### config.mk
export PLATFORM = asap7
export DESIGN_NAME = counting_gen_flat
export DESIGN_NICKNAME = d
export VERILOG_FILES = /design/src/rtl/counting_gen_if.sv /design/src/rtl/counting_gen.sv /design/src/flat_wrapper.sv
export SDC_FILE = /design/constraint.sdc
export NUM_CORES = 1
export LEC_CHECK = 0
export BUFFER_PORTS_ARGS = -buffer_cell BUFx2_ASAP7_75t_R
export CORE_MARGIN = 2
export CORE_UTILIZATION = 47
export CORNER = BC
export DETAILED_ROUTE_END_ITERATION = 6
export GPL_TIMING_DRIVEN = 0
export PLACE_DENSITY = 0.68
export SLEW_MARGIN = 20
export SYNTH_ARGS = -nofsm -noshare
export SYNTH_HDL_FRONTEND = slang
export SYNTH_SLANG_ARGS = --single-unit
### constraint.sdc
# times in ps, capacitances in fF
create_clock -name clk -period 236 [get_ports clk]
set_clock_uncertainty 20 [all_clocks]
set_input_delay 23.6 -clock clk [delete_from_list [all_inputs] [get_ports clk]]
set_output_delay 23.6 -clock clk [all_outputs]
set_load 0.5 [all_outputs]
### src/rtl/counting_gen_if.sv
// rtl/counting_gen_if.sv - request/symbol bundle between a frame requester and counting_gen
//   start, len_a, len_b, len_c, abort : requester -> generator
//   num, busy, done                   : generator -> requester
//   master : requester side, slave : generator side

interface counting_gen_if #(
    parameter int LEN_W = 4
);
    logic             start;
    logic [LEN_W-1:0] len_a;
    logic [LEN_W-1:0] len_b;
    logic [LEN_W-1:0] len_c;
    logic             abort;
    logic [1:0]       num;
    logic             busy;
    logic             done;

    modport master (
        output start, len_a, len_b, len_c, abort,
        input  num, busy, done
    );

    modport slave (
        input  start, len_a, len_b, len_c, abort,
        output num, busy, done
    );
endinterface

### src/rtl/counting_gen.sv
// rtl/counting_gen.sv - frame generator emitting runs of 01, 10, 11 and a 00 terminator on num
//   clk   : system clock, all state changes on posedge
//   rst_n : asynchronous active-low reset
//   bus   : counting_gen_if slave
//           start          frame request, sampled only in IDLE
//           len_a/b/c      run lengths (0 treated as 1), captured on accepted start
//           abort          end the current frame early (RUN states only)
//           num            transmitted symbol, registered
//           busy           high from the cycle after accepted start through the terminator
//           done           one-cycle pulse on the terminator of a completed frame

module counting_gen #(
    parameter int LEN_W = 4
) (
    input  logic           clk,
    input  logic           rst_n,
    counting_gen_if.slave  bus
);

    typedef enum logic [2:0] {
        IDLE  = 3'd0,
        RUN_A = 3'd1,
        RUN_B = 3'd2,
        RUN_C = 3'd3,
        TERM  = 3'd4
    } state_t;

    localparam logic [1:0] SYM_GAP = 2'b00;
    localparam logic [1:0] SYM_A   = 2'b01;
    localparam logic [1:0] SYM_B   = 2'b10;
    localparam logic [1:0] SYM_C   = 2'b11;

    localparam logic [LEN_W-1:0] ONE = LEN_W'(1);

    state_t           state;
    logic [LEN_W-1:0] cnt;
    logic [LEN_W-1:0] len_b_q;
    logic [LEN_W-1:0] len_c_q;
    logic [1:0]       num_q;
    logic             busy_q;
    logic             done_q;

    // A zero length still produces one symbol, so every run is visible downstream.
    function automatic logic [LEN_W-1:0] clamp(input logic [LEN_W-1:0] len);
        return (len == '0) ? ONE : len;
    endfunction

    // The first run length goes straight into the counter on the accepting
    // edge; only the later two run lengths need holding registers.
    always_ff @(posedge clk or negedge rst_n) begin
        if (!rst_n) begin
            state   <= IDLE;
            cnt     <= '0;
            len_b_q <= '0;
            len_c_q <= '0;
            num_q   <= SYM_GAP;
            busy_q  <= 1'b0;
            done_q  <= 1'b0;
        end else begin
            case (state)
                IDLE: begin
                    done_q <= 1'b0;
                    // abort has no meaning here; a simultaneous start is honoured.
                    if (bus.start) begin
                        len_b_q <= bus.len_b;
                        len_c_q <= bus.len_c;
                        cnt     <= clamp(bus.len_a);
                        state   <= RUN_A;
                        num_q   <= SYM_A;
                        busy_q  <= 1'b1;
                    end else begin
                        num_q  <= SYM_GAP;
                        busy_q <= 1'b0;
                    end
                end

                RUN_A: begin
                    if (bus.abort) begin
                        state <= TERM;
                        num_q <= SYM_GAP;
                        cnt   <= '0;
                    end else if (cnt == ONE) begin
                        state <= RUN_B;
                        num_q <= SYM_B;
                        cnt   <= clamp(len_b_q);
                    end else begin
                        cnt <= cnt - ONE;
                    end
                end

                RUN_B: begin
                    if (bus.abort) begin
                        state <= TERM;
                        num_q <= SYM_GAP;
                        cnt   <= '0;
                    end else if (cnt == ONE) begin
                        state <= RUN_C;
                        num_q <= SYM_C;
                        cnt   <= clamp(len_c_q);
                    end else begin
                        cnt <= cnt - ONE;
                    end
                end

                RUN_C: begin
                    if (bus.abort) begin
                        state <= TERM;
                        num_q <= SYM_GAP;
                        cnt   <= '0;
                    end else if (cnt == ONE) begin
                        // Natural end of frame: the terminator carries done.
                        state  <= TERM;
                        num_q  <= SYM_GAP;
                        done_q <= 1'b1;
                        cnt    <= '0;
                    end else begin
                        cnt <= cnt - ONE;
                    end
                end

                TERM: begin
                    // start is not looked at here, guaranteeing an IDLE gap between frames.
                    state  <= IDLE;
                    num_q  <= SYM_GAP;
                    busy_q <= 1'b0;
                    done_q <= 1'b0;
                end

                default: begin
                    state  <= IDLE;
                    cnt    <= '0;
                    num_q  <= SYM_GAP;
                    busy_q <= 1'b0;
                    done_q <= 1'b0;
                end
            endcase
        end
    end

    assign bus.num  = num_q;
    assign bus.busy = busy_q;
    assign bus.done = done_q;

endmodule
### src/flat_wrapper.sv
// flat-port wrapper written by rule: the top's interface ports become plain ports
module counting_gen_flat 
#(
    parameter int LEN_W = 4
)
  (clk, rst_n, bus_start, bus_len_a, bus_len_b, bus_len_c, bus_abort, bus_num, bus_busy, bus_done);
  counting_gen_if #(.LEN_W(LEN_W)) bus_i ();
  input  logic clk;
  input  logic rst_n;
  input wire logic [$bits(bus_i.start)-1:0] bus_start;
  input wire logic [$bits(bus_i.len_a)-1:0] bus_len_a;
  input wire logic [$bits(bus_i.len_b)-1:0] bus_len_b;
  input wire logic [$bits(bus_i.len_c)-1:0] bus_len_c;
  input wire logic [$bits(bus_i.abort)-1:0] bus_abort;
  output wire logic [$bits(bus_i.num)-1:0] bus_num;
  output wire logic [$bits(bus_i.busy)-1:0] bus_busy;
  output wire logic [$bits(bus_i.done)-1:0] bus_done;
  assign bus_i.start = bus_start;
  assign bus_i.len_a = bus_len_a;
  assign bus_i.len_b = bus_len_b;
  assign bus_i.len_c = bus_len_c;
  assign bus_i.abort = bus_abort;
  assign bus_num = bus_i.num;
  assign bus_busy = bus_i.busy;
  assign bus_done = bus_i.done;
  counting_gen #(.LEN_W(LEN_W)) u_core (.clk(clk), .rst_n(rst_n), .bus(bus_i));
endmodule
### asap7_excerpts/config.mk
# From asap7/config.mk (excerpt)
# A value set with ?= is a default, which the design's own settings replace.
export DONT_USE_CELLS          = *x1p*_ASAP7* *xp*_ASAP7*
export DONT_USE_CELLS          += SDF* ICG*
export IO_PLACER_H             ?= M4
export IO_PLACER_V             ?= M5
export PLACE_DENSITY ?= 0.60
export MIN_ROUTING_LAYER       ?= M2
export MIN_CLK_ROUTING_LAYER   ?= M4
export MAX_ROUTING_LAYER       ?= M7
### asap7_excerpts/tech.lef
# From asap7/lef/asap7_tech_1x_201209.lef (excerpt)
LAYER M1
  TYPE ROUTING ;
  DIRECTION VERTICAL ;
  PITCH 0.036 ;
  WIDTH 0.018 ;
END M1
LAYER M2
  TYPE ROUTING ;
  DIRECTION HORIZONTAL ;
  WIDTH 0.018 ;
  PITCH 0.045 0.036 ;
END M2
LAYER M3
  TYPE ROUTING ;
  DIRECTION VERTICAL ;
  PITCH 0.036 ;
  WIDTH 0.018 ;
END M3
LAYER M4
  TYPE ROUTING ;
  DIRECTION HORIZONTAL ;
  PITCH 0.048 ;
  WIDTH 0.024 ;
END M4
LAYER M5
  TYPE ROUTING ;
  DIRECTION VERTICAL ;
  PITCH 0.048 ;
  WIDTH 0.024 ;
END M5
LAYER M6
  TYPE ROUTING ;
  DIRECTION HORIZONTAL ;
  PITCH 0.064 ;
  WIDTH 0.032 ;
END M6
LAYER M7
  TYPE ROUTING ;
  DIRECTION VERTICAL ;
  PITCH 0.064 ;
  WIDTH 0.032 ;
  TYPE ROUTING ;
  DIRECTION VERTICAL ;
END M7
# From asap7/lef/asap7sc7p5t_28_R_1x_220121a.lef (excerpt)
SITE asap7sc7p5t
  CLASS CORE ;
  SIZE 0.054 BY 0.270 ;
END asap7sc7p5t
### asap7_excerpts/setRC.tcl
# From asap7/setRC.tcl (excerpt)
# Resistance in kohm and capacitance in fF, per um of wire. Final timing uses extracted values instead.
set_layer_rc -layer M2 -resistance 4.62311E-02 -capacitance 1.84542E-01
set_layer_rc -layer M3 -resistance 3.63251E-02 -capacitance 1.53955E-01
set_layer_rc -layer M4 -resistance 2.03083E-02 -capacitance 1.89434E-01
set_layer_rc -layer M5 -resistance 1.93005E-02 -capacitance 1.71593E-01
set_layer_rc -layer M6 -resistance 1.18619E-02 -capacitance 1.76146E-01
set_layer_rc -layer M7 -resistance 1.25311E-02 -capacitance 1.47030E-01
set_wire_rc -signal -resistance 3.23151E-02 -capacitance 1.73323E-01
set_wire_rc -clock -resistance 5.13971E-02 -capacitance 1.44549E-01
### asap7_excerpts/cells.lib
/* Excerpt of the cell library that the flow read, with its values unchanged. Cells: for some kinds
   of gate, the type with the most instances after synthesis of run 1. It also covers part of the
   worst setup path after synthesis of run 1. Delay tables are given for some arcs of that path, cut
   to the rows and columns near its slews and loads. The other tables are samples, cut to their
   first index points. All files have the units and conditions of the first. Other cells, attributes
   and tables are omitted. */
/* asap7/lib/NLDM/asap7sc7p5t_AO_RVT_FF_nldm_211120.lib.gz */
library (asap7sc7p5t_AO_RVT_FF_nldm_211120) {
  delay_model : table_lookup;
  capacitive_load_unit (1,ff);
  leakage_power_unit : "1pW";
  time_unit : "1ps";
  voltage_unit : "1V";
  nom_temperature : 0;
  nom_voltage : 0.77;
  operating_conditions (PVT_0P77V_0C) {
    process : 1;
    temperature : 0;
    voltage : 0.77;
  }
  cell (AO21x1_ASAP7_75t_R) {
    area : 0.08748;
    leakage_power () {
      value : 82.0151;
    }
    pin (Y) {
      direction : output;
      function : "(A1 * A2) + (B)";
    }
    pin (A1) {
      direction : input;
      capacitance : 0.620008;
      rise_capacitance : 0.620008;
      fall_capacitance : 0.611597;
    }
    pin (A2) {
      direction : input;
      capacitance : 0.634173;
      rise_capacitance : 0.634173;
      fall_capacitance : 0.634001;
    }
    pin (B) {
      direction : input;
      capacitance : 0.634463;
      rise_capacitance : 0.626818;
      fall_capacitance : 0.634463;
    }
  }
}
/* asap7/lib/NLDM/asap7sc7p5t_INVBUF_RVT_FF_nldm_220122.lib.gz */
library (asap7sc7p5t_INVBUF_RVT_FF_nldm_211120) {
  lu_table_template (delay_template_7x7_x1) {
    variable_1 : input_net_transition;
    variable_2 : total_output_net_capacitance;
  }
  cell (BUFx6f_ASAP7_75t_R) {
    area : 0.1458;
    pin (Y) {
      direction : output;
      function : "A";
      timing () {
        related_pin : "A";
        timing_sense : positive_unate;
        timing_type : combinational;
        cell_rise (delay_template_7x7_x1) {
          index_1 ("5, 10, 20, 40");
          index_2 ("2.88, 5.76, 11.52");
          values ( \
            "11.1796, 12.8783, 15.8158", \
            "12.7552, 14.4453, 17.3573", \
            "15.2904, 17.0001, 19.9247", \
            "18.7636, 20.5212, 23.5191" \
          );
        }
        cell_fall (delay_template_7x7_x1) {
          index_1 ("10, 20");
          index_2 ("2.88, 5.76, 11.52, 23.04");
          values ( \
            "13.3651, 14.9841, 17.745, 22.5971", \
            "16.4406, 18.0847, 20.795, 25.6444" \
          );
        }
      }
    }
    pin (A) {
      direction : input;
      capacitance : 1.33316;
      rise_capacitance : 1.33316;
      fall_capacitance : 1.32962;
    }
  }
  cell (INVx1_ASAP7_75t_R) {
    area : 0.04374;
    leakage_power () {
      value : 32.6162;
    }
    pin (Y) {
      direction : output;
      function : "!A";
    }
    pin (A) {
      direction : input;
      capacitance : 0.683716;
      rise_capacitance : 0.683678;
      fall_capacitance : 0.683716;
    }
  }
  cell (INVx3_ASAP7_75t_R) {
    area : 0.0729;
    pin (Y) {
      direction : output;
      function : "!A";
      timing () {
        related_pin : "A";
        timing_sense : negative_unate;
        timing_type : combinational;
        cell_rise (delay_template_7x7_x1) {
          index_1 ("10, 20, 40");
          index_2 ("1.44, 2.88, 5.76");
          values ( \
            "5.52383, 7.24391, 9.95335", \
            "7.22276, 9.47072, 13.0249", \
            "9.57215, 12.661, 17.4437" \
          );
        }
      }
    }
    pin (A) {
      direction : input;
      capacitance : 1.95945;
      rise_capacitance : 1.95867;
      fall_capacitance : 1.95945;
    }
  }
}
/* asap7/lib/NLDM/asap7sc7p5t_OA_RVT_FF_nldm_211120.lib.gz */
library (asap7sc7p5t_OA_RVT_FF_nldm_211120) {
  lu_table_template (delay_template_7x7_x1) {
    variable_1 : input_net_transition;
    variable_2 : total_output_net_capacitance;
  }
  cell (OA21x2_ASAP7_75t_R) {
    area : 0.10206;
    leakage_power () {
      value : 118.393;
    }
    pin (Y) {
      direction : output;
      function : "(A1 * B) + (A2 * B)";
    }
    pin (A1) {
      direction : input;
      capacitance : 0.618357;
      rise_capacitance : 0.61012;
      fall_capacitance : 0.618357;
    }
    pin (A2) {
      direction : input;
      capacitance : 0.64849;
      rise_capacitance : 0.64849;
      fall_capacitance : 0.648421;
    }
    pin (B) {
      direction : input;
      capacitance : 0.636321;
      rise_capacitance : 0.636321;
      fall_capacitance : 0.629252;
    }
  }
  cell (OA31x2_ASAP7_75t_R) {
    area : 0.2187;
    pin (Y) {
      direction : output;
      function : "(A1 * B1) + (A2 * B1) + (A3 * B1)";
      timing () {
        related_pin : "A3";
        timing_sense : positive_unate;
        timing_type : combinational;
        cell_rise (delay_template_7x7_x1) {
          index_1 ("10, 20");
          index_2 ("1.44, 2.88");
          values ( \
            "19.6394, 22.3431", \
            "22.4587, 25.1474" \
          );
        }
      }
    }
    pin (A1) {
      direction : input;
      capacitance : 0.976859;
      rise_capacitance : 0.958731;
      fall_capacitance : 0.976859;
    }
    pin (A2) {
      direction : input;
      capacitance : 0.981166;
      rise_capacitance : 0.965254;
      fall_capacitance : 0.981166;
    }
    pin (A3) {
      direction : input;
      capacitance : 1.15869;
      rise_capacitance : 1.15869;
      fall_capacitance : 1.1571;
    }
    pin (B1) {
      direction : input;
      capacitance : 0.556164;
      rise_capacitance : 0.556164;
      fall_capacitance : 0.54864;
    }
  }
}
/* asap7/lib/NLDM/asap7sc7p5t_SIMPLE_RVT_FF_nldm_211120.lib.gz */
library (asap7sc7p5t_SIMPLE_RVT_FF_nldm_250407) {
  lu_table_template (delay_template_7x7) {
    variable_1 : input_net_transition;
    variable_2 : total_output_net_capacitance;
  }
  cell (AND4x1_ASAP7_75t_R) {
    area : 0.10206;
    pin (Y) {
      direction : output;
      function : "(A * B * C * D)";
      timing () {
        related_pin : "D";
        timing_sense : positive_unate;
        timing_type : combinational;
        cell_rise (delay_template_7x7) {
          index_1 ("5, 10");
          index_2 ("0.72, 1.44");
          values ( \
            "21.5407, 24.4278", \
            "22.1376, 25.022" \
          );
        }
      }
    }
    pin (A) {
      direction : input;
      capacitance : 0.65759;
      rise_capacitance : 0.656388;
      fall_capacitance : 0.65759;
    }
    pin (B) {
      direction : input;
      capacitance : 0.613859;
      rise_capacitance : 0.613859;
      fall_capacitance : 0.603316;
    }
    pin (C) {
      direction : input;
      capacitance : 0.612111;
      rise_capacitance : 0.612111;
      fall_capacitance : 0.600632;
    }
    pin (D) {
      direction : input;
      capacitance : 0.630056;
      rise_capacitance : 0.630056;
      fall_capacitance : 0.617848;
    }
  }
  cell (AND4x2_ASAP7_75t_R) {
    area : 0.11664;
    pin (Y) {
      direction : output;
      function : "(A * B * C * D)";
      timing () {
        related_pin : "A";
        timing_sense : positive_unate;
        timing_type : combinational;
        cell_rise (delay_template_7x7) {
          index_1 ("5, 10");
          index_2 ("1.44, 2.88, 5.76");
          values ( \
            "23.8422, 27.1183, 32.4436", \
            "25.0184, 28.2908, 33.6164" \
          );
        }
      }
    }
    pin (A) {
      direction : input;
      capacitance : 0.656848;
      rise_capacitance : 0.655768;
      fall_capacitance : 0.656848;
    }
    pin (B) {
      direction : input;
      capacitance : 0.613642;
      rise_capacitance : 0.613642;
      fall_capacitance : 0.602716;
    }
    pin (C) {
      direction : input;
      capacitance : 0.611367;
      rise_capacitance : 0.611367;
      fall_capacitance : 0.600087;
    }
    pin (D) {
      direction : input;
      capacitance : 0.629098;
      rise_capacitance : 0.629098;
      fall_capacitance : 0.616871;
    }
  }
  cell (NOR2x1_ASAP7_75t_R) {
    area : 0.08748;
    cell_leakage_power : 45.8729;
    leakage_power () {
      value : 45.8729;
    }
    pin (Y) {
      direction : output;
      function : "(!A * !B)";
    }
    pin (A) {
      direction : input;
      capacitance : 1.08944;
      rise_capacitance : 1.05275;
      fall_capacitance : 1.08944;
    }
    pin (B) {
      direction : input;
      capacitance : 1.10419;
      rise_capacitance : 1.10419;
      fall_capacitance : 1.10223;
    }
  }
}
/* asap7/lib/NLDM/asap7sc7p5t_SEQ_RVT_FF_nldm_220123.lib */
library (asap7sc7p5t_SEQ_RVT_FF_nldm_220123) {
  lu_table_template (delay_template_7x7) {
    variable_1 : input_net_transition;
    variable_2 : total_output_net_capacitance;
  }
  power_lut_template (passive_power_template_7x1) {
    variable_1 : input_transition_time;
  }
  cell (DFFASRHQNx1_ASAP7_75t_R) {
    area : 0.37908;
    leakage_power () {
      value : 190.671;
    }
    pin (QN) {
      direction : output;
      function : "IQN";
      timing () {
        related_pin : "CLK";
        timing_sense : non_unate;
        timing_type : rising_edge;
        cell_fall (delay_template_7x7) {
          index_1 ("5, 10");
          index_2 ("0.72, 1.44, 2.88");
          values ( \
            "36.5224, 40.4407, 46.7566", \
            "38.0546, 41.9779, 48.2945" \
          );
        }
      }
    }
    pin (CLK) {
      direction : input;
      capacitance : 0.503152;
      rise_capacitance : 0.503152;
      fall_capacitance : 0.502958;
      internal_power () {
        when : "(!D * !RESETN * !SETN * !QN)";
        rise_power (passive_power_template_7x1) {
          index_1 ("5, 10, 20");
          values ( \
            "0.3345, 0.32966, 0.324972" \
          );
        }
      }
    }
    pin (D) {
      direction : input;
      capacitance : 0.623429;
      rise_capacitance : 0.623429;
      fall_capacitance : 0.620511;
    }
    pin (RESETN) {
      direction : input;
      capacitance : 0.802909;
      rise_capacitance : 0.802909;
      fall_capacitance : 0.800303;
    }
    pin (SETN) {
      direction : input;
      capacitance : 1.16446;
      rise_capacitance : 1.16211;
      fall_capacitance : 1.16446;
    }
    ff (IQN,IQNN) {
      clear : "!SETN";
      clocked_on : "CLK";
      next_state : "!D";
      preset : "!RESETN";
    }
  }
}
[The excerpt's cells in the synthesized netlist of run 1]
Instances and area
  DFFASRHQNx1: count 19, area 7.203 µm²
  INVx1: count 14, area 0.612 µm²
  AO21x1: count 9, area 0.787 µm²
  NOR2x1: count 9, area 0.787 µm²
  OA21x2: count 8, area 0.816 µm²
  AND4x1: count 4, area 0.408 µm²
  BUFx6f: count 3, area 0.437 µm²
  OA31x2: count 2, area 0.437 µm²
  AND4x2: count 2, area 0.233 µm²
  INVx3: count 2, area 0.146 µm²
  other types (19): count 48, area 5.088 µm²
  total: count 120, area 16.957 µm²

[Slew, load and delay along the worst setup path after synthesis of run 1]
OpenSTA, ideal clock, no wires.
Launch
  path type: register -> register
  clock arrival at the launching flip-flop: 0.0 ps
Arcs
  DFFASRHQNx1: timing arc CLK->QN, edge in and out rise->fall, input transition 0.0 ps, fanout 1, output load 1.33 fF, cell delay 38.3 ps, output arrival 38.3 ps
  BUFx6f: timing arc A->Y, edge in and out fall->fall, input transition 18.3 ps, fanout 9, output load 8.32 fF, cell delay 18.8 ps, output arrival 57.1 ps
  INVx3: timing arc A->Y, edge in and out fall->rise, input transition 10.7 ps, fanout 1, output load 0.66 fF, cell delay 4.7 ps, output arrival 61.8 ps
  AND4x2: timing arc A->Y, edge in and out rise->rise, input transition 5.0 ps, fanout 4, output load 2.82 fF, cell delay 27.0 ps, output arrival 88.8 ps
  BUFx6f: timing arc A->Y, edge in and out rise->rise, input transition 16.8 ps, fanout 10, output load 6.31 fF, cell delay 16.5 ps, output arrival 105.2 ps
  AND4x1: timing arc D->Y, edge in and out rise->rise, input transition 9.9 ps, fanout 1, output load 1.16 fF, cell delay 23.9 ps, output arrival 129.1 ps
  OA31x2: timing arc A3->Y, edge in and out rise->rise, input transition 13.0 ps, fanout 1, output load 0.62 fF, cell delay 19.0 ps, output arrival 148.1 ps
End of the path
  data arrival time: 148.1 ps
  data required time: 201.3 ps
  slack: 53.2 ps

==> summary.md, run 1 <==
| Metric | Value |
|---|---|
| Mapped cell area | 17.0 um2 |
| Area of the multi-input gates | 8.05 um2 |
| IO buf count | 19 |
| Period utilization | 0.815 |
| CP Max Fanout | 8 |
| Crit Path Class | reg2reg |
| CTS H-tree lvls | 1 |
| Residual DRC | 0 |
| Layout Utilization | 0.661 |
| Worst-Skew Late Latency | 33 ps |
| Placed insts | 199 |
| Fin. Hold Viols | 0 |
| Netlist cell types | 29 |
| Tmin final | 192 ps |
| Worst Tran Pin Value | 60.3 ps |
| # Max-Cap Violations | 0 |
| Final worst setup slack | between 40 and 50 ps |
| Yosys warnings | 1 |
| Diodes inserted | 0 |
| GRT Residual Overflow | 0 |
| Top-Level Pins | 20 |
| TritonCTS clock tree | built |
| Fillers | 189 |
| Largest net degree at the start of global routing | 20 |
| Most common cell after layout, fill and taps aside | BUFx2 |
| Post-synthesis cell count | 120 |
| Global-route track usage on M2 | 0.0834 |
| Clock transition at path regs | ~23 ps |
| FMAX | ~5200 MHz |
| Syn Area/Cell | 0.141 um2 |
| DR vias/cell | between 5 and 6 |
| Hold Crit Class | in2reg |
| Starting Density | 0.503 |
| # clock sinks | 19 |
| Cell Rows | 21 |
| Drt first pass iters | 4 |
| Slew headroom | 0.811 |
| Global Route Usage Sum | 0.0415 |
| Leak pwr | between 10 and 15 nW |
| Worst setup SP type | flop |
| Crit end category | flop |
| Die ar. | 100 um2 |
| Via count | 1300 |
| Root Driver | BUFx2 |
| M3 Use GR | 0.0851 |
| Die H | 10.0 um |
| M4 global-route usage | 0.0183 |
| Non-Filler Instances | 225 |
| Maximum VDD drop | around 6.7 mV |
| CTS buffer count | 3 |
| Initial drt markers | 36 |
| Worst endpoint required time | 237 ps |
| Ys async rst share | 1.00 |
| Clock Path Buffers | 2 |
| HPWL after detailed placement | 246 um |
| First-pass GRT wire length | 556 um |
| RSZ-0062 raised after global routing | no |
| Die width | approximately 10 um |
| Dominant synthesized flop cell | DFFASRHQNx1 |
| Post-cts sizing count | 0 |
| Final Slew Violations | 0 |
| Top Usage Layer GRT | M3 |
| P per Cell Area | 28900 nW/um2 |
| Post-route ant nets | 0 |
| Critical Path AT | 194 ps |
| Sequential area share after synthesis | 0.425 |
| CTS Hold Bufs | 21 |
| GPL Wtd Cong | 0.482 |
| Final setup fails | 0 |
| Vias in the first global route | approximately 1300 |
| Post-CTS setup buffers | 0 |
| Share of cells above drive strength 1 | 0.443 |
| DP Worst Slack | 48.2 ps |
| Outcome | completed |
| Post-Route WL | 332 um |
| Sequential cell area | between 7 and 8 um2 |
| Layout area overhead | 31.2% |
| Total design power | ~0.64 mW |
| Register bit total from synthesis | 19 |
| Setup TNS | 0 ps |
| WL/cell | 1.48 um |
| Total core area | 33.7 um2 |
| Final net count | 200 |
| Most frequent cells in the layout | 46 x BUFx2, 19 x DFFASRHQNx1, 19 x TIEHIx1, 14 x INVx1 |
[cells in the mapped netlist, types with 3 or more instances]
master / number / area share
OA21x2: 8 / 0.048
AND2x2: 3 / 0.015
BUFx6f: 3 / 0.026
AO21x1: 9 / 0.046
INVx1: 14 / 0.036
DFFASRHQNx1: 19 / 0.42
NOR2x1: 9 / 0.046
AO32x1: 6 / 0.041
NAND2x1: 7 / 0.036
AND3x1: 7 / 0.036
XNOR2x2: 3 / 0.028
OA211x2: 4 / 0.028
AND4x1: 4 / 0.024
[per-layer routing]
metal / routed length [um] / share of wire
M6: 0 / 0
M4: 30 / 0.090
M7: 0 / 0
M5: 14 / 0.042
M3: 166 / 0.50
M2: 120 / 0.36
[logic make-up after synthesis]
kind of cell / after synthesis / synth area share
buffers and inverters: 24 / 0.0980
XOR/XNOR: 3 / 0.0284
flip-flops: 19 / 0.425
AO/OA/AOI/OAI: 32 / 0.215
other: 1 / 0.00258
AND/OR/NAND/NOR: 41 / 0.231
[registers in the layout (all words and copies together) (netlist names)]
register	count
u_core.cnt	4
u_core.len_b_q	4
u_core.len_c_q	4
u_core.state	3
u_core.bus.num	2
u_core.bus.busy	1
u_core.bus.done	1
[where the power goes]
part           leakage [nW]  internal (mW)  switching [mW]  total, mW
sequential             2.14          0.186          0.0460      0.232
combinational          8.65          0.187           0.165      0.352
clock                 0.174         0.0227          0.0368     0.0595
[final timing paths]
kind	slack [ps]	depth (start not counted)	to	startpoint
max	44	5	u_core.cnt[1]	u_core.state[1]
min	2	3	u_core.cnt[1]	bus_len_a[1]
max reg2reg	44	5	u_core.cnt[1]	u_core.state[1]
min reg2reg	33	2	u_core.len_c_q[0]	u_core.len_c_q[0]
max in group asynchronous	173	4	u_core.len_c_q[2]	rst_n
min in group asynchronous	8	4	u_core.state[1]	rst_n
[through the flow]
stage | hold slack [ps] | area (um2)
4_1_cts | 0.592 | 22.2
5_1_grt | 0.173 | 22.2
3_5_place_dp | 12.8 | 20.4
6_report | 2.14 | 22.2
2_1_floorplan | -13.3 | 17.7
3_3_place_gp | 12.7 | 20.4
[worst max-delay path: stages, from the launching register on]
cell and delay [ps]:
DFFASRHQNx1 44, BUFx4f 20, NAND2x2 19, AND3x1 30
AO32x1 25, OA31x2 19
[layout make-up]
type | instances | area share
plain buffers | 7 | 0.0360
clock buffers | 4 | 0.0131
inverters | 17 | 0.0387
multi-input cells | 76 | 0.362
flip-flops and latches | 19 | 0.324
well taps | 42 | 0.0550
tie cells | 19 | 0.0374
repair buffers | 41 | 0.134
Power figures use the tool's default switching activity.
==> run 2: changes to the inputs <==
Settings changed: PLACE_DENSITY 0.68 to 0.71.
Clock period 236 ps to 160 ps, I/O delays scaled along.
==> summary.md, run 2 (synthesis results as in run 1) <==
| Metric | Value |
|---|---|
| Outcome | complete, but fails checks |
| Die width | 10.0 um (unchanged) |
| Final instance area | 25.4 um2 (+14%) |
| Root Driver | BUFx2 |
| Crit end category | flop |
| Top-Level Pins | 20 (unchanged) |
| P per Cell Area | 44200 nW/um2 (+53%) |
| Sequential cell area | 7.20 um2 (unchanged) |
| Failing checks | setup timing |
| Layout Utilization | 0.755 (+0.0939) |
| Critical Path AT | 188 ps (-5 ps) |
| Share of cells above drive strength 1 | 0.549 (+0.106) |
| Diodes inserted | 0 (unchanged) |
| First-pass GRT wire length | 618 um (+11%) |
| Cell Area, Placed | 20.5 um2 (+0.50%) |
| Drt first pass iters | 4 (unchanged) |
| Min Hold Slack | 0.524 ps (-1.61 ps) |
| Vias in the first global route | 1371 (+7.6%) |
| # clock sinks | 19 (unchanged) |
| Placed insts | 199 (unchanged) |
| Fin. Hold Viols | 0 (unchanged) |
| Initial drt markers | 11 (-69%) |
| GRT Residual Overflow | 0 (unchanged) |
| Period utilization | 1.17 (+0.352) |
| Cell Rows | 21 (unchanged) |
| Leak pwr | 13.9 nW (+27%) |
| Area of the multi-input gates | 8.19 um2 (+1.8%) |
| Worst setup SP type | flop |
| Post-route ant nets | 0 (unchanged) |
| Setup TNS | -304 ps (-304 ps) |
| IO buf count | 19 (unchanged) |
| GPL Wtd Cong | 0.493 (+2.2%) |
| Hold Crit Class | in2async |
| Fillers | 195 (+3.2%) |
| CTS H-tree lvls | 1 (unchanged) |
| Final Slew Violations | 0 (unchanged) |
| Maximum VDD drop | 12.7 mV (+88%) |
| Worst Tran Pin Value | 61.4 ps (+1.12 ps) |
| HPWL after detailed placement | 255 um (+3.9%) |
| RSZ-0062 raised after global routing | yes |
| Tmin final | 187 ps (-5.72 ps) |
| Via count | 1470 (+13%) |
| CP Max Fanout | 5 (-3) |
| Slew headroom | 0.808 (-0.00350) |
| Most common cell after layout, fill and taps aside | BUFx2 |
| Final setup fails | 18 (+18) |
| Final worst setup slack | -26.7 ps (-70.3 ps) |
| Clock Path Buffers | 2 (unchanged) |
| Largest net degree at the start of global routing | 20 (unchanged) |
| Non-Filler Instances | 257 (+14%) |
| Total design power | 1.12 mW (+75%) |
| DP Worst Slack | -27.5 ps (-75.7 ps) |
| Post-Route WL | 394 um (+19%) |
| Most frequent cells in the layout | 58 x BUFx2, 19 x DFFASRHQNx1, 19 x TIEHIx1, 16 x BUFx3, 13 x INVx1 |
| Global Route Usage Sum | 0.0468 (+0.00531) |
| Total core area | 33.7 um2 (unchanged) |
| Residual DRC | 0 (unchanged) |
| DR vias/cell | 5.72 (-1.0%) |
| Die H | 10.0 um (unchanged) |
| Clock transition at path regs | 24 ps (about the same) |
| CTS buffer count | 3 (unchanged) |
| TritonCTS clock tree | built |
| Worst endpoint required time | 161 ps (-76 ps) |
| Top flop regs | u_core.cnt: 4 flops, u_core.len_b_q: 4 flops, u_core.len_c_q: 4 flops |
| # Max-Cap Violations | 0 (unchanged) |
| FMAX | 5360 MHz (+3.1%) |
| Final net count | 232 (+16%) |
| Crit Path Class | reg2reg |
| Die ar. | 100 um2 (unchanged) |
| Worst-Skew Late Latency | 34 ps (about the same) |
| WL/cell | 1.53 um (+3.9%) |
| Layout area overhead | 49.9% |
| Starting Density | 0.503 (unchanged) |
## run 2: cell types whose count changed in the layout (fill, tap and decap cells not counted), sizes merged
| cell | before | now |
|---|---|---|
| BUF | 52 | 84 |
## run 2: layout make-up
class,instances,area share
plain buffers,7,0.0350
clock buffers,4,0.0115
inverters,17,0.0344
multi-input cells,76,0.322
flip-flops and latches,19,0.283
well taps,42,0.0482
tie cells,19,0.0327
repair buffers,73,0.232
## run 2: metal layers
layer / vias to the layer above / GRT usage / routed length, um
M7: - / 0 / 0
M6: 0 / 0 / 0
M5: 0 / 0.0205 / 17
M4: 19 / 0.0183 / 35
M3: 85 / 0.0953 / 205
M2: 783 / 0.0935 / 135
M1: 583 / - / -
## run 2: what timing repair did
item	4_1_cts	5_1_grt
cloned	1	0
pin swaps	4	7
setup buffers	9	11
hold buffers	33	0
hold endpoints to repair	32	0
gates resized for setup	2	6
setup endpoints to repair	18	18
## run 2: final timing paths
path	startpoint	endpoint	slack [ps]	cells past startpoint
setup / recovery	u_core.cnt[0]	u_core.state[0]	-27	6
hold / removal	rst_n	u_core.bus.busy	0.5	4
setup reg to reg	u_core.cnt[0]	u_core.state[0]	-27	6
hold reg to reg	u_core.bus.num[0]	u_core.bus.num[0]	33	2
max in group asynchronous	rst_n	u_core.len_c_q[2]	105	4
min in group clk	bus_len_a[0]	u_core.cnt[0]	2	4
## run 2: worst max-delay path, stage by stage, from the launching register on
cell and delay [ps]:
DFFASRHQNx1 45, BUFx6f 17, INVx3 4, AND4x2 28, BUFx6f 16, AND4x1 23, OA31x2 20
## run 2: report_power, final
| group | internal [mW] | leakage, nW | switching (mW) |
|---|---|---|---|
| Sequential | 0.274 | 2.14 | 0.0658 |
| Clock | 0.0335 | 0.174 | 0.0553 |
| Combinational | 0.406 | 11.6 | 0.290 |
==> run 3: changes to the inputs <==
Settings changed: ABC_AREA set to 1, PLACE_DENSITY 0.71 to 0.7.
==> summary.md, run 3 <==
| Metric | Value |
|---|---|
| Outcome | complete, but fails checks |
| Via count | 1519 (+3.3%) |
| DR top layer | M5 |
| Diodes inserted | 0 (unchanged) |
| Drt first pass iters | 2 (-2) |
| Post-synthesis cell count | 145 (+21%) |
| Starting Density | 0.487 (-0.0167) |
| DP Worst Slack | -37.2 ps (-9.63 ps) |
| Crit end category | flop |
| Crit-path cells | INVx3 -> NOR2x2 -> NAND2x2 -> NOR2x1 -> NOR2x1 -> NOR2x1 -> AO21x2 |
| Syn Area/Cell | 0.132 um2 (-6.8%) |
| Final worst setup slack | -21.8 ps (+4.94 ps) |
| HPWL after detailed placement | 287 um (+13%) |
| Crit Path Class | reg2reg |
| M3 WL post-DR | 209 um (+2.0%) |
| Final setup fails | 18 (unchanged) |
| Post-route ant nets | 0 (unchanged) |
| CTS buffer count | 3 (unchanged) |
| Reg-to-reg slack, setup | -22 ps (+5 ps) |
| Most common cell after layout, fill and taps aside | BUFx2 |
| # Max-Cap Violations | 0 (unchanged) |
| Netlist cell types | 26 (-10%) |
| Initial drt markers | 27 (+16) |
| Vias in the first global route | 1497 (+9.2%) |
| Synth top area share | 0.377 (-0.0477) |
| M4 WL | 35 um (unchanged) |
| CTS H-tree lvls | 1 (unchanged) |
| Worst endpoint required time | 173 ps (+12 ps) |
| Dominant synthesized flop cell | DFFASRHQNx1 |
| Share of cells above drive strength 1 | 0.485 (-0.0636) |
| Largest net degree at the start of global routing | 20 (unchanged) |
| Maximum VDD drop | 16.2 mV (+28%) |
| Fin. Hold Viols | 0 (unchanged) |
| Residual DRC | 0 (unchanged) |
| Yosys warnings | 1 (unchanged) |
| FMAX | 5500 MHz (+2.7%) |
| Routed length on M2 | 139 um (+3.0%) |
| TritonCTS clock tree | built |
| P per Cell Area | 51800 nW/um2 (+17%) |
| Root Driver | BUFx2 |
| Worst-Skew Late Latency | 34 ps (about the same) |
| Mapped cell area | 19.1 um2 (+13%) |
| GRT Residual Overflow | 0 (unchanged) |
| Critical Path AT | 195 ps (+7 ps) |
| Bufs and invs on worst path | 1 (-2) |
| Post-Route WL | 399 um (+1.3%) |
| CP Max Fanout | 4 (-1) |
| Min Hold Slack | 0.633 ps (+0.109 ps) |
| Clock Path Buffers | 2 (unchanged) |
| Global Route Usage Sum | 0.0471 (+0.000273) |
| Reg2reg end | u_core.bus.num[0] |
| GPL Wtd Cong | 0.508 (+3.1%) |
| Critical path's slowest cell | DFFASRHQNx1 |
| Cell Rows | 23 (+9.5%) |
| Clock transition at path regs | 24 ps (about the same) |
| CP peak stage delay | 58 ps (+13 ps) |
| Die width | 10.4 um (+3.7%) |
| Slew headroom | 0.806 (-0.00193) |
| Hold Crit Class | in2async |
| Most common cell in the synthesized netlist | INVx1 |
| Failing checks | setup timing |
| Worst setup SP type | flop |
| Final net count | 254 (+9.5%) |
| Leak pwr | 15.2 nW (+9.7%) |
| Top flop regs | u_core.cnt: 4 flops, u_core.len_b_q: 4 flops, u_core.len_c_q: 4 flops |
| Synth top area cells | DFFASRHQNx1 38%, NOR2x1 6.9%, AOI21x1 6.1% |
| IO buf count | 19 (unchanged) |
| Final Slew Violations | 0 (unchanged) |
| Tmin final | 182 ps (-4.94 ps) |
| Yosys top cell by area | DFFASRHQNx1 |
| Register bit total from synthesis | 19 (unchanged) |
| Sequential area share after synthesis | 0.377 (-0.0477) |
| Worst Reg-to-Reg Cells | 7 (+1) |
| Synth top cells by count | 20 x INVx1, 19 x DFFASRHQNx1, 15 x NOR2x1, 12 x AO21x1, 11 x NAND2x1 |
| Top delay family on crit path | simple AND/OR/NAND/NOR gates |
| Layout area overhead | 45.5% |
| WL/cell | 1.41 um (-8.0%) |
| Die H | 10.4 um (+3.7%) |
| Total design power | 1.44 mW (+28%) |
| RSZ-0062 raised after global routing | yes |
| # clock sinks | 19 (unchanged) |
| Most frequent CP cell | NOR2x1 |
| First-pass GRT wire length | 681 um (+10%) |
| Die ar. | 108 um2 (+7.5%) |
| Most frequent cells in the layout | 52 x BUFx2, 19 x INVx1, 19 x BUFx3, 19 x DFFASRHQNx1, 19 x TIEHIx1 |
| RR Startpoint | u_core.state[2] |
| Worst Tran Pin Value | 62.1 ps (+0.618 ps) |
| Total core area | 39.2 um2 (+16%) |
| Period utilization | 1.14 (-0.0309) |
| DR vias/cell | 5.37 (-6.2%) |
| Top-Level Pins | 20 (unchanged) |
| Ys async rst share | 1.00 (unchanged) |
==> run 3: per-stage QoR <==
stage,instance area (um2),TNS (ps),std cells,utilization
after floorplan,19.9,-307,163,-
after global placement,22.6,-466,228,0.577
after detailed placement,22.6,-478,228,0.577
after CTS,26.7,-266,272,0.680
after global routing,27.8,-393,283,0.708
final,27.8,-288,283,0.708
==> run 3: worst register-to-register path: cells and delay by family (launching register included) <==
kind	cells	stage delay (ps)
and+or+nand+nor	5	66
DFF	1	58
AOI/OAI and AO/OA	1	20
buffers and inverters	1	18
==> run 3: what timing repair did <==
action	4_1_cts	5_1_grt
gates cloned	1	0
hold buffers	27	1
endpoints found under the setup margin	19	19
resized for setup	8	2
setup buffers	12	10
endpoints found under the hold margin	36	1
pin swaps	8	10
==> run 3: layout make-up <==
cell class / count / area, um2
buffer: 4 / 0.452
clock buffer: 4 / 0.292
fill: 193 / 11.4
inverter: 25 / 1.22
multi-input combinational: 96 / 10.7
sequential: 19 / 7.20
tap: 46 / 1.34
tie: 19 / 0.831
timing repair buffer: 70 / 5.73
==> run 3: kinds of logic after synthesis <==
| logic type | Yosys count | share of synthesized area |
|---|---|---|
| other | 1 | 0.00229 |
| xor gates and xnor gates | 2 | 0.0168 |
| DFF | 19 | 0.377 |
| buffers and inverters | 29 | 0.0855 |
| and+or+nand+nor | 60 | 0.330 |
| AOI/OAI and AO/OA | 34 | 0.189 |
==> run 3: worst max path at each step <==
stage               startpoint           endpoint  cells after the start
2_1_floorplan    u_core.cnt[2]    u_core.state[0]                      8
3_3_place_gp   u_core.state[2]  u_core.bus.num[0]                      7
3_5_place_dp   u_core.state[2]  u_core.bus.num[0]                      7
4_1_cts        u_core.state[1]      u_core.cnt[0]                      8
5_1_grt        u_core.state[2]  u_core.bus.num[0]                      7
6_report       u_core.state[2]  u_core.bus.num[0]                      7
==> run 3: power by group <==
| part | internal (mW) | switching, mW |
|---|---|---|
| Combinational | 0.498 | 0.514 |
| Sequential | 0.288 | 0.0508 |
| Clock | 0.0335 | 0.0559 |
==> run 3: metal layers <==
layer  up-vias  GRT usage
M1         620          -
M2         814     0.0954
M3          71      0.101
M4          14     0.0155
M5           0     0.0156
M6           0          0
M7           -          0
